File: src/rtl/ram_stream_reader_pkg.sv
// Shared types and constants for the RAM stream reader: FSM state encoding and
// output-buffer sizing.
package ram_stream_reader_pkg;

    typedef enum logic [1:0] {
        IDLE  = 2'd0,
        READ  = 2'd1,
        DRAIN = 2'd2
    } state_e;

    // Two entries cover one word being presented plus one read in flight.
    localparam int BUF_DEPTH = 2;
    localparam int CNT_W     = 2;

endpackage

File: src/rtl/ram_stream_reader_buf.sv
// Two-entry FIFO holding read words (and, with RAM_STREAM_READER_LAST_EN, an
// end-of-command flag) between the RAM read port and the output stream.
module ram_stream_reader_buf
    import ram_stream_reader_pkg::*;
#(
    parameter int WORD_WIDTH = 8
) (
    input  logic                  clk_i,
    input  logic                  rst_i,
    input  logic                  push_i,
    input  logic [WORD_WIDTH-1:0] push_data_i,
`ifdef RAM_STREAM_READER_LAST_EN
    input  logic                  push_last_i,
    output logic                  head_last_o,
`endif
    input  logic                  pop_i,
    output logic [WORD_WIDTH-1:0] head_data_o,
    output logic [CNT_W-1:0]      count_o
);

    logic [WORD_WIDTH-1:0] data_q [BUF_DEPTH];
    logic [WORD_WIDTH-1:0] data_d [BUF_DEPTH];
    logic                  rd_ptr_q, rd_ptr_d;
    logic                  wr_ptr_q, wr_ptr_d;
    logic [CNT_W-1:0]      count_q, count_d;
`ifdef RAM_STREAM_READER_LAST_EN
    logic [BUF_DEPTH-1:0]  last_q, last_d;
`endif

    always_comb begin
        data_d   = data_q;
        rd_ptr_d = rd_ptr_q;
        wr_ptr_d = wr_ptr_q;
`ifdef RAM_STREAM_READER_LAST_EN
        last_d   = last_q;
`endif
        if (push_i) begin
            data_d[wr_ptr_q] = push_data_i;
`ifdef RAM_STREAM_READER_LAST_EN
            last_d[wr_ptr_q] = push_last_i;
`endif
            wr_ptr_d = ~wr_ptr_q;
        end
        if (pop_i) begin
            rd_ptr_d = ~rd_ptr_q;
        end
        count_d = count_q + CNT_W'(push_i) - CNT_W'(pop_i);
    end

    // Payload storage carries no reset; only pointers and occupancy do.
    always_ff @(posedge clk_i) begin
        if (rst_i) begin
            rd_ptr_q <= 1'b0;
            wr_ptr_q <= 1'b0;
            count_q  <= '0;
        end else begin
            rd_ptr_q <= rd_ptr_d;
            wr_ptr_q <= wr_ptr_d;
            count_q  <= count_d;
        end
        data_q <= data_d;
`ifdef RAM_STREAM_READER_LAST_EN
        last_q <= last_d;
`endif
    end

    assign head_data_o = data_q[rd_ptr_q];
    assign count_o     = count_q;
`ifdef RAM_STREAM_READER_LAST_EN
    assign head_last_o = last_q[rd_ptr_q];
`endif

endmodule

File: src/rtl/ram_stream_reader.sv
// Streams a (start, length) range out of a 1-cycle-latency single-port RAM onto
// a valid/ready interface. Define RAM_STREAM_READER_LAST_EN to add m_last_o.
module ram_stream_reader
    import ram_stream_reader_pkg::*;
#(
    parameter  int WORD_WIDTH = 8,
    parameter  int WORD_COUNT = 256,
    localparam int ADDR_WIDTH = $clog2(WORD_COUNT),
    localparam int LEN_WIDTH  = ADDR_WIDTH + 1
) (
    input  logic                  clk_i,
    input  logic                  rst_i,
    input  logic                  cmd_valid_i,
    output logic                  cmd_ready_o,
    input  logic [ADDR_WIDTH-1:0] cmd_addr_i,
    input  logic [LEN_WIDTH-1:0]  cmd_len_i,
    output logic                  ram_we_o,
    output logic [ADDR_WIDTH-1:0] ram_addr_o,
    input  logic [WORD_WIDTH-1:0] ram_rdata_i,
    output logic                  m_valid_o,
    input  logic                  m_ready_i,
    output logic [WORD_WIDTH-1:0] m_data_o,
`ifdef RAM_STREAM_READER_LAST_EN
    output logic                  m_last_o,
`endif
    output logic                  busy_o
);

    state_e                state_q, state_d;
    logic [ADDR_WIDTH-1:0] addr_q, addr_d;
    logic [LEN_WIDTH-1:0]  rem_q, rem_d;
    logic                  inflight_q, inflight_d;
    logic [ADDR_WIDTH-1:0] ram_addr_q, ram_addr_d;
`ifdef RAM_STREAM_READER_LAST_EN
    logic                  inflight_last_q, inflight_last_d;
`endif

    logic [CNT_W-1:0]      buf_count;
    logic [CNT_W:0]        occupancy;
    logic                  pop;
    logic                  issue;
    logic                  cmd_fire;

    assign cmd_ready_o = (state_q == IDLE);
    assign cmd_fire    = cmd_valid_i && cmd_ready_o;
    assign m_valid_o   = (buf_count != '0);
    assign pop         = m_valid_o && m_ready_i;
    assign occupancy   = {1'b0, buf_count} + (CNT_W+1)'(inflight_q);

    // A slot freed by this cycle's pop can be reused by this cycle's read.
    assign issue = (state_q == READ) &&
                   (occupancy < ((CNT_W+1)'(BUF_DEPTH) + (CNT_W+1)'(pop)));

    always_comb begin
        state_d    = state_q;
        addr_d     = addr_q;
        rem_d      = rem_q;
        ram_addr_d = ram_addr_q;
        inflight_d = issue;
`ifdef RAM_STREAM_READER_LAST_EN
        inflight_last_d = issue && (rem_q == LEN_WIDTH'(1));
`endif
        case (state_q)
            IDLE: begin
                if (cmd_fire && (cmd_len_i != '0)) begin
                    addr_d  = cmd_addr_i;
                    rem_d   = cmd_len_i;
                    state_d = READ;
                end
            end
            READ: begin
                if (issue) begin
                    ram_addr_d = addr_q;
                    addr_d     = addr_q + ADDR_WIDTH'(1);
                    rem_d      = rem_q - LEN_WIDTH'(1);
                    if (rem_q == LEN_WIDTH'(1)) begin
                        state_d = DRAIN;
                    end
                end
            end
            DRAIN: begin
                if (!inflight_q && (buf_count == CNT_W'(pop))) begin
                    state_d = IDLE;
                end
            end
            default: state_d = IDLE;
        endcase
    end

    // Clearing inflight_q on reset drops any read whose data is still in the RAM.
    always_ff @(posedge clk_i) begin
        if (rst_i) begin
            state_q    <= IDLE;
            addr_q     <= '0;
            rem_q      <= '0;
            inflight_q <= 1'b0;
            ram_addr_q <= '0;
`ifdef RAM_STREAM_READER_LAST_EN
            inflight_last_q <= 1'b0;
`endif
        end else begin
            state_q    <= state_d;
            addr_q     <= addr_d;
            rem_q      <= rem_d;
            inflight_q <= inflight_d;
            ram_addr_q <= ram_addr_d;
`ifdef RAM_STREAM_READER_LAST_EN
            inflight_last_q <= inflight_last_d;
`endif
        end
    end

    assign ram_addr_o = issue ? addr_q : ram_addr_q;
    assign ram_we_o   = 1'b0;
    assign busy_o     = (state_q != IDLE);

    ram_stream_reader_buf #(
        .WORD_WIDTH (WORD_WIDTH)
    ) u_buf (
        .clk_i       (clk_i),
        .rst_i       (rst_i),
        .push_i      (inflight_q),
        .push_data_i (ram_rdata_i),
`ifdef RAM_STREAM_READER_LAST_EN
        .push_last_i (inflight_last_q),
        .head_last_o (m_last_o),
`endif
        .pop_i       (pop),
        .head_data_o (m_data_o),
        .count_o     (buf_count)
    );

endmodule

File: config.mk
export PLATFORM = ihp-sg13g2
export DESIGN_NAME = ram_stream_reader
export DESIGN_NICKNAME = d
export VERILOG_FILES = /design/src/rtl/ram_stream_reader_pkg.sv /design/src/rtl/ram_stream_reader_buf.sv /design/src/rtl/ram_stream_reader.sv
export SDC_FILE = /design/constraint.sdc
export NUM_CORES = 1
export LEC_CHECK = 0
export BUFFER_PORTS_ARGS = -buffer_cell sg13g2_buf_2
export CORE_MARGIN = 30
export CORE_UTILIZATION = 41
export DETAILED_ROUTE_END_ITERATION = 6
export PLACE_DENSITY_LB_ADDON = 0.15
export SLEW_MARGIN = 30
export SYNTH_ARGS = -nofsm -noshare
export SYNTH_HDL_FRONTEND = slang
export SYNTH_SLANG_ARGS = --single-unit
File: constraint.sdc
create_clock -name clk_i -period 1.8 [get_ports clk_i]
set_clock_uncertainty 0.1 [all_clocks]
set_input_delay 0.18 -clock clk_i [delete_from_list [all_inputs] [get_ports clk_i]]
set_output_delay 0.18 -clock clk_i [all_outputs]
set_load 0.005 [all_outputs]
==> summary.md, run 1 <==
| Metric | Value |
|---|---|
| Compound-gate portion of the synthesized area | `around an eighth` |
| Cell row count | `28` |
| Final Net Count | `~400` |
| Yosys Warn Count | `1` |
| Fin area | `approximately 5600 um^2` |
| Skew-Pair Late Insertion Delay | `0.24 ns` |
| First-pass GRT wire length | `roughly 14000 um` |
| Largest family of logic cells by synthesized area | `simple AND/OR/NAND/NOR gates` |
| Core area | `11300 um^2` |
| Synth area leader | `dfrbpq_1` |
| TAP cells | `0` |
| Wl on Metal2 | `4620 um` |
| CP max FO | `8` |
| Top-count cell post-synth | `dfrbpq_1` |
| Max-fanout violation count | `0` |
| Pleak | `roughly 380 nW` |
| Hold Path Class | `in2reg` |
| Actual slew at the worst max-slew pin | `just under 0.5 ns` |
| Clk sinks | `48` |
| Final setup violation count | `0` |
| Hold slack | `0.0191 ns` |
| Antenna fix cells | `0` |
| Worst setup path startpoint | `state_q[1]` |
| Peak supply drop | `6230 uV` |
| Pin count of the biggest net entering global routing | `9` |
| # port buffers | `47` |
| Total iterations of the first detailed-routing run | `4` |
| Run status | `complete, no violations` |
| Root buf cell | `buf_4` |
| Vias in the first global route | `2255` |
| Die Wd | `about 170 um` |
| CP endpoint kind | `output port` |
| Crit path DAT | `between 1 and 1.5 ns` |
| Cells after Synth | `about 270` |
| Design Power | `~2.6 mW` |
| Slew HR | `80.7%` |
| Crit-path cells | `nand2b_2 -> a221oi_1 -> buf_1 -> mux2_1 -> buf_2` |
| Syn_area_per_cell | `about 18 um^2` |
| Setup TNS | `0 ns` |
| Max incr delay on CP | `roughly 0.24 ns` |
| Worst-path clk slew | `0.05 ns` |
| DRT iter0 DRCs | `135` |
| CTS tree | `done` |
| R2R Setup Slk | `between 0.2 and 0.3 ns` |
| Power Dens Cells | `between 400 and 500 nW/um^2` |
| Die ar. | `between 20000 and 30000 um^2` |
| Crit start category | `flip-flop` |
| Total CTS buffers | `9` |
| Slowest CP cell | `dfrbpq_1` |
| Vias | `around 2100` |
| Global placement routability congestion | `between 0.5 and 0.6` |
| Simple-gate area share of the yosys netlist | `between 10% and 20%` |
| XOR/XNOR Fraction of Synth Area | `0.916%` |
| Placed cell areas | `around 5400 um^2` |
| CTS Hold Bufs | `0` |
| RSZ-0062 raised after global routing | `false` |
| Die Height | `around 170 um` |
| WP buf/inv | `2` |
| Post-route ant nets | `0` |
| Post-Synthesis Cell Area | `4760 um^2` |
| Setup CP Type | `reg2out` |
| Synth top cells by count | `48 x dfrbpq_1, 33 x mux2_1, 25 x o21ai_1` |
| H-tree Lvls | `3` |
| Min cycle time layout | `between 1.5 and 2 ns` |
| Post-synthesis sequential area ratio | `49.4%` |
| WL Metal3 | `between 4000 and 5000 um` |
| Peak Freq | `0.600 GHz` |
| Top cell type's share of synthesized area | `49.4%` |
| DR WL/cell | `between 20 and 25 um` |
| Mux share of post-synthesis cell area | `12.6%` |
| Vias per cell | `roughly 5.6` |
| Detailed Place HPWL | `between 7000 and 8000 um` |
| Fin util | `about half` |
| IO Pins | `a little under 50` |
| Max cap viols | `0` |
| Reg-to-Reg Start | `state_q[1]` |
| Share of cells above drive strength 1 | `roughly 17%` |
| Initial Utilization | `42.0%` |
| Total grt overflow | `0` |
| Longest Clk Path Bufs | `2` |
| GRT Util Overall | `under 10%` |
| Fin. max-slew vios | `0` |
| DRC violation count after routing | `0` |
| Synth-to-Final Area Change | `17.5%` |
| Flop and latch count out of synthesis | `48` |
| Metal4 WL | `between 150 and 200 um` |
| HP Start | `rst_i` |
| Cell family with most CP delay | `buffers and inverters` |
| Largest cells by area after synthesis | `dfrbpq_1 49%, mux2_1 13%, o21ai_1 4.8%` |
| Final-report hold violation count | `0` |
| Total Wirelength | `9140 um` |
| Initial antenna violation count | `0` |
| Main synth FF type | `dfrbpq_1` |
| Yosys cell types | `34` |
| Final period utilization | `between 90 and 100%` |
| WP data required | `between 1.5 and 2 ns` |
stage by stage:
step           cells  worst slack [ns]
4_1_cts          372            0.0300
3_3_place_gp     363             0.248
6_report         373             0.134
3_5_place_dp     363             0.225
2_1_floorplan    314             0.556
5_1_grt          373           0.00172
area by class of cell:
class	instances	area (um^2)
Tie cell	49	356
Sequential cell	48	2350
Inverter	9	49.0
Timing Repair Buffer	67	572
Fill cell	673	5740
Multi-Input combinational cell	191	2130
Clock buffer	9	131
cell families after synthesis:
logic type,Yosys count
AND/OR/NAND/NOR,95
AO/OA/AOI/OAI,60
flip-flops,48
multiplexers,33
buffers and inverters,26
XOR/XNOR,3
other,2
report_power, final:
part	total (mW)	switching (mW)	internal, mW
combinational	0.425	0.196	0.229
clock	0.410	0.225	0.184
sequential	1.72	0.0660	1.65
total	2.55	0.487	2.06
state kept, by name, summed over array words and instances (netlist names):
name / count
u_buf.data_q: 16
rem_q: 9
addr_q: 8
ram_addr_q: 8
state_q: 2
u_buf.count_o: 2
inflight_q: 1
u_buf.rd_ptr_q: 1
u_buf.wr_ptr_q: 1
per-layer routing:
| layer | global-route usage [%] | vias up | share of wire, % |
|---|---|---|---|
| Metal4 | 0 | 0 | 1.7 |
| Metal1 | - | 1138 | - |
| Metal3 | 7.70 | 40 | 48 |
| Metal5 | 0 | - | 0 |
| Metal2 | 11.0 | 902 | 51 |
what timing repair did:
action                     CTS  global route
setup buffers                0             1
gates resized for setup      0             0
setup endpoints to repair    0             8
layout by cell type (no fill, tap or decap), drive strengths merged, types with 7 or more instances in the layout:
cell    synthesis  layout
buf            17      76
dfrbpq         48      48
tiehi           1      48
mux2           33      33
o21ai          25      25
a21oi          23      23
nor2b          17      17
nor2           16      16
nor3           12      12
nand2          11      11
inv             9       9
nand2b          9       9
nand3           8       8
and2            7       7
path summary, 6_finish.rpt:
check | endpoint | cells past startpoint
max | ram_addr_o[7] | 5
min | ram_addr_q[7] | 2
max reg2reg | addr_q[0] | 7
min reg2reg | rem_q[5] | 2
No activity file was read; power rests on OpenSTA's default activity.
==> run 2, diff against run 1 <==
- CORE_UTILIZATION: 41 -> 55
==> run 2 against run 1 <==
Effect of this change:
- die area down 17%
- setup slack gained 0.077 ns
- global-route usage grew 0.51 points
- largest cell class unchanged
==> summary.md, run 2 (synthesized netlist as in run 1, its figures left out) <==
| Metric | Value |
|---|---|
| Run status | `complete, no violations` |
| Fin. max-slew vios | `0 (unchanged)` |
| Max cap viols | `0 (unchanged)` |
| DRC violation count after routing | `0 (unchanged)` |
| Largest regs | `u_buf.data_q (16), rem_q (9)` |
| Min cycle time layout | `1.59 ns (-0.0765 ns)` |
| Peak Freq | `0.629 GHz (+4.8%)` |
| Commonest non-fill, non-tap cells in the layout | `48 x dfrbpq_1, 48 x tiehi, 48 x buf_2` |
| Post-route ant nets | `0 (unchanged)` |
| HP Start | `rst_i` |
| Actual slew at the worst max-slew pin | `0.497 ns (+0.0138 ns)` |
| DR top layer | `Metal4` |
| DR WL/cell | `24.0 um (-2.2%)` |
| Internal power | `2.07 mW (about the same)` |
| CP max FO | `8 (unchanged)` |
| Cell row count | `24 (-14%)` |
| Share of cells above drive strength 1 | `17.5% (+0.58 points)` |
| GRT Util Overall | `5.09% (+0.51 points)` |
| TAP cells | `0 (unchanged)` |
| Pleak | `202 nW (-47%)` |
| Crit path DAT | `1.31 ns (-0.08 ns)` |
| WP buf/inv | `2 (unchanged)` |
| WL Metal3 | `3750 um (-14%)` |
| Reg-to-Reg Start | `state_q[1]` |
| RSZ-0062 raised after global routing | `false` |
| Switching pwr | `485 uW (-0.41%)` |
| Final-report hold violation count | `0 (unchanged)` |
| Cell family with most CP delay | `buffers and inverters` |
| Die ar. | `23400 um^2 (-17%)` |
| Wl on Metal2 | `4950 um (+7.2%)` |
| IO Pins | `49 (unchanged)` |
| Antenna fix cells | `0 (unchanged)` |
| Crit-path cells | `nand2b_2 -> a221oi_1 -> buf_4 -> mux2_1 -> buf_2` |
| Longest Clk Path Bufs | `2 (unchanged)` |
| Number of flip-flops in the largest register | `16 (unchanged)` |
| Crit start category | `flip-flop` |
| Final setup violation count | `0 (unchanged)` |
| WP data required | `1.52 ns (about the same)` |
| Max-fanout violation count | `0 (unchanged)` |
| Root buf cell | `buf_4` |
| Initial Utilization | `56.6% (+15 points)` |
| Slew HR | `80.2% (-0.55 points)` |
| Setup TNS | `0 ns (unchanged)` |
| H-tree Lvls | `3 (unchanged)` |
| Worst setup path startpoint | `state_q[1]` |
| Final Net Count | `403 (-0.25%)` |
| Synth-to-Final Area Change | `17.5% (about the same)` |
| Setup CP Type | `reg2out` |
| Clk sinks | `48 (unchanged)` |
| Global placement routability congestion | `0.505 (-0.55%)` |
| Power Dens Cells | `456 nW/um^2 (about the same)` |
| Vias | `2129 (+2.4%)` |
| CTS tree | `done` |
| First-pass GRT wire length | `13600 um (-5.9%)` |
| Max incr delay on CP | `0.24 ns (about the same)` |
| Final period utilization | `88.3% (-4.3 points)` |
| Core area | `8400 um^2 (-26%)` |
| Total iterations of the first detailed-routing run | `4 (unchanged)` |
| Hold Path Class | `in2reg` |
| Vias per cell | `5.72 (+2.6%)` |
| Pin count of the biggest net entering global routing | `9 (unchanged)` |
| Total Wirelength | `8910 um (-2.5%)` |
| Most flop-heavy register | `u_buf.data_q` |
| Sequential power share | `67.4% (about the same)` |
| CTS Hold Bufs | `0 (unchanged)` |
| Die Wd | `153 um (-8.8%)` |
| Vias in the first global route | `2099 (-6.9%)` |
| Sw Share | `19.0% (-0.072 points)` |
| Detailed Place HPWL | `7170 um (-0.63%)` |
| Design Power | `2.55 mW (about the same)` |
| Die Height | `153 um (-8.8%)` |
| Total CTS buffers | `9 (unchanged)` |
| Peak supply drop | `3790 uV (-39%)` |
| Skew-Pair Late Insertion Delay | `0.23 ns (about the same)` |
| Initial antenna violation count | `0 (unchanged)` |
| Metal4 WL | `216 um (+39%)` |
| Worst-path clk slew | `0.05 ns (about the same)` |
| Total grt overflow | `0 (unchanged)` |
| Slowest CP cell | `dfrbpq_1` |
| Comb pwr share | `16.8% (about the same)` |
| CP endpoint kind | `output port` |
| Clock share of power | `15.8% (-0.3 points)` |
| # port buffers | `47 (unchanged)` |
| DRT iter0 DRCs | `110 (-19%)` |
==> run 2: cell types whose count changed in the layout (fill, tap and decap cells not counted) <==
cell   before  now
buf_1      20   17
buf_2      47   48
buf_4       9   10
==> run 2: repair_timing <==
item / 4_1_cts / 5_1_grt
endpoints found under the setup margin: 3 / 8
setup buffers: 0 / 1
gates resized for setup: 1 / 1
hold endpoints to repair: 0 / 0
==> run 2: final cells by class <==
cell class / count / area, um^2
Clock buffer: 9 / 131
Inverter: 9 / 49.0
Multi-Input combinational cell: 191 / 2130
Sequential cell: 48 / 2350
Fill cell: 431 / 2820
Tie cell: 49 / 356
Timing Repair Buffer: 66 / 573
==> run 2: path summary, 6_finish.rpt <==
check / endpoint / slack [ns] / cells after the start
setup / recovery: ram_addr_o[7] / 0.21 / 5
hold / removal: rem_q[3] / 0.01 / 2
setup reg to reg: addr_q[1] / 0.32 / 7
hold reg to reg: rem_q[7] / 0.22 / 2
==> run 2: power by group through the flow <==
stage / Combinational [mW] / Sequential [mW] / Clock, mW
after detailed placement: 0.428 / 1.74 / 0
after global placement: 0.420 / 1.73 / 0
after floorplan: 0.305 / 1.71 / 0
final: 0.427 / 1.72 / 0.403
after global routing: 0.475 / 1.73 / 0.450
after CTS: 0.433 / 1.72 / 0.416
==> run 2: metal layers <==
layer   up-vias  global-route usage [%]
Metal5        -                       0
Metal4        0                       0
Metal3       54                    7.78
Metal2      936                    13.2
Metal1     1139                       -
==> run 2: stage by stage <==
step,util [%],hold WS (ns),area [um^2],setup WS (ns),std cells
finish,66.5,0.0109,5590,0.211,372
global route,66.5,0.00495,5590,0.0921,372
CTS,66.3,0.0106,5580,0.0791,371
detailed placement,64.8,0.204,5440,0.246,362
global placement,64.8,0.195,5440,0.246,362
floorplan,-,0.185,5100,0.556,314
==> run 3, diff against run 2 <==
- CELL_PAD_IN_SITES_DETAIL_PLACEMENT: unset -> 0
- CELL_PAD_IN_SITES_GLOBAL_PLACEMENT: unset -> 1
- CORE_UTILIZATION: 55 -> 45
==> run 3 against run 2 <==
Effect of this change:
- setup slack worse by 0.056 ns
- power up 0.12%
- register-to-register slack better by 0.06 ns
- via count down 4.3%
- largest cell class unchanged
==> summary.md, run 3 (synthesized netlist as in run 1, its figures left out) <==
| Metric | Value |
|---|---|
| Run status | `complete, no violations` |
| Slowest CP cell | `a221oi_1` |
| Die Height | `163 um (+6.4%)` |
| Max-fanout violation count | `0 (unchanged)` |
| RSZ-0062 raised after global routing | `false` |
| Max cap viols | `0 (unchanged)` |
| Number of flip-flops in the largest register | `16 (unchanged)` |
| Pin count of the biggest net entering global routing | `9 (unchanged)` |
| Min cycle time layout | `1.65 ns (+0.0560 ns)` |
| Initial antenna violation count | `0 (unchanged)` |
| Root buf cell | `buf_4` |
| Antenna fix cells | `0 (unchanged)` |
| Final Net Count | `405 (+0.50%)` |
| Vias in the first global route | `2206 (+5.1%)` |
| Hold Path Sink | `u_buf.data_q[13]` |
| Final setup violation count | `0 (unchanged)` |
| Crit path DAT | `1.37 ns (+0.06 ns)` |
| Final period utilization | `91.4% (+3.1 points)` |
| Slew HR | `80.7% (+0.49 points)` |
| Fin. max-slew vios | `0 (unchanged)` |
| Power Dens Cells | `455 nW/um^2 (-0.27%)` |
| Initial Utilization | `45.6% (-11 points)` |
| Max incr delay on CP | `0.26 ns (+0.02 ns)` |
| Share of cells above drive strength 1 | `17.1% (-0.36 points)` |
| Detailed Place HPWL | `7110 um (-0.83%)` |
| # fillers | `609 (+41%)` |
| Total grt overflow | `0 (unchanged)` |
| Crit-path cells | `a21o_1 -> a221oi_1 -> buf_4 -> mux2_1 -> buf_2` |
| Peak supply drop | `3200 uV (-16%)` |
| Global placement routability congestion | `0.489 (-3.3%)` |
| Commonest non-fill, non-tap cells in the layout | `48 x dfrbpq_1, 48 x tiehi, 47 x buf_2` |
| Core area | `10400 um^2 (+24%)` |
| CP max FO | `8 (unchanged)` |
| Finished Layout Cells | `374 (+0.54%)` |
| Peak Freq | `0.608 GHz (-3.4%)` |
| Post-CTS setup buffers | `0 (unchanged)` |
| Skew-Pair Late Insertion Delay | `0.23 ns (about the same)` |
| Hold path cells | `2 (unchanged)` |
| TAP cells | `0 (unchanged)` |
| First-pass GRT wire length | `13800 um (+1.6%)` |
| Hold Path Class | `in2reg` |
| GRT busiest layer | `Metal2` |
| Total CTS buffers | `9 (unchanged)` |
| Vias per cell | `5.45 (-4.8%)` |
| DRT iter0 DRCs | `97 (-12%)` |
| Post-route ant nets | `0 (unchanged)` |
| Reg-to-Reg Start | `u_buf.count_o[0]` |
| Worst setup path startpoint | `u_buf.count_o[0]` |
| Clk sinks | `48 (unchanged)` |
| Final-report hold violation count | `0 (unchanged)` |
| GR Metal2 Demand/Resource | `12.0% (-1.2 points)` |
| Reg2reg end | `addr_q[7]` |
| H-tree Lvls | `3 (unchanged)` |
| Pleak | `322 nW (+59%)` |
| Metal3 Track Usage GR | `7.25% (-0.53 points)` |
| Setup TNS | `0 ns (unchanged)` |
| Cell row count | `27 (+13%)` |
| CTS tree | `done` |
| Placed insts | `364 (+0.55%)` |
| Fin util | `53.8% (-13 points)` |
| DRC violation count after routing | `0 (unchanged)` |
| R2R Setup Slk | `0.38 ns (+0.06 ns)` |
| Total Wirelength | `8940 um (+0.28%)` |
| CP endpoint kind | `output port` |
| Die ar. | `26500 um^2 (+13%)` |
| Setup CP Type | `reg2out` |
| Most flop-heavy register | `u_buf.data_q` |
| Largest regs | `u_buf.data_q (16), rem_q (9)` |
| Worst-path clk slew | `0.05 ns (about the same)` |
| Total iterations of the first detailed-routing run | `4 (unchanged)` |
| Die Wd | `163 um (+6.4%)` |
| Actual slew at the worst max-slew pin | `0.485 ns (-0.0124 ns)` |
| DR WL/cell | `23.9 um (-0.26%)` |
| WP data required | `1.52 ns (about the same)` |
| R2R cell count | `6 (-1)` |
| GRT Metal4 Usage | `0.103% (+0.10 points)` |
| GRT Util Overall | `4.70% (-0.40 points)` |
| # port buffers | `47 (unchanged)` |
| HP Start | `ram_rdata_i[5]` |
| Synth-to-Final Area Change | `18.0%` |
| Crit start category | `flip-flop` |
| Longest Clk Path Bufs | `2 (unchanged)` |
| IO Pins | `49 (unchanged)` |
| Vias | `2038 (-4.3%)` |
-- run 3: cell count changes in the layout (fill, tap and decap cells not counted), sizes merged --
| cell | change |
|---|---|
| buf | +1 |
| dlygate4sd3 | +1 |
-- run 3: worst max-delay path: cells and delay by family, from the launching register on --
family / cells / cell delay (ns)
buffers and inverters: 2 / 0.31
DFF: 1 / 0.23
AOI/OAI and AO/OA: 2 / 0.40
muxes: 1 / 0.19
-- run 3: timing repair --
action	in CTS	in global routing
gates resized for setup	0	1
endpoints found under the hold margin	0	1
hold buffers	0	1
endpoints found under the setup margin	0	4
-- run 3: how the worst max path moves through the flow --
stage / endpoint / slack, ns / depth (start not counted)
global route: ram_addr_o[4] / 0.006 / 5
finish: ram_addr_o[7] / 0.15 / 5
CTS: ram_addr_o[5] / 0.11 / 5
floorplan: addr_q[7] / 0.56 / 8
detailed placement: addr_q[0] / 0.30 / 7
global placement: addr_q[0] / 0.27 / 7
-- run 3: through the flow --
step                hold slack, ns  power, mW  cell area (um^2)  setup slack [ns]
global placement             0.210       2.16              5460             0.272
floorplan                    0.185       2.02              5100             0.556
finish                      0.0470       2.55              5610             0.155
detailed placement           0.209       2.17              5460             0.303
global route                0.0226       2.67              5610           0.00618
CTS                        0.00333       2.58              5590             0.107
-- run 3: final cells by class --
cell class | count | area (um^2) | area share, %
sequential | 48 | 2350 | 41.9
multi-input combinational | 191 | 2130 | 37.9
timing repair buffer | 68 | 595 | 10.6
tie | 49 | 356 | 6.34
clock buffer | 9 | 131 | 2.33
inverter | 9 | 49.0 | 0.873
-- run 3: where the power goes --
group / total, mW / internal (mW) / switching (mW)
clock: 0.409 / 0.184 / 0.225
combinational: 0.428 / 0.232 / 0.196
sequential: 1.72 / 1.65 / 0.0653
total: 2.55 / 2.07 / 0.487
-- run 3: layer usage --
metal | vias up | routed length [um]
Metal1 | 1141 | -
Metal2 | 876 | 4950
Metal3 | 21 | 3870
Metal4 | 0 | 119
Metal5 | - | 0
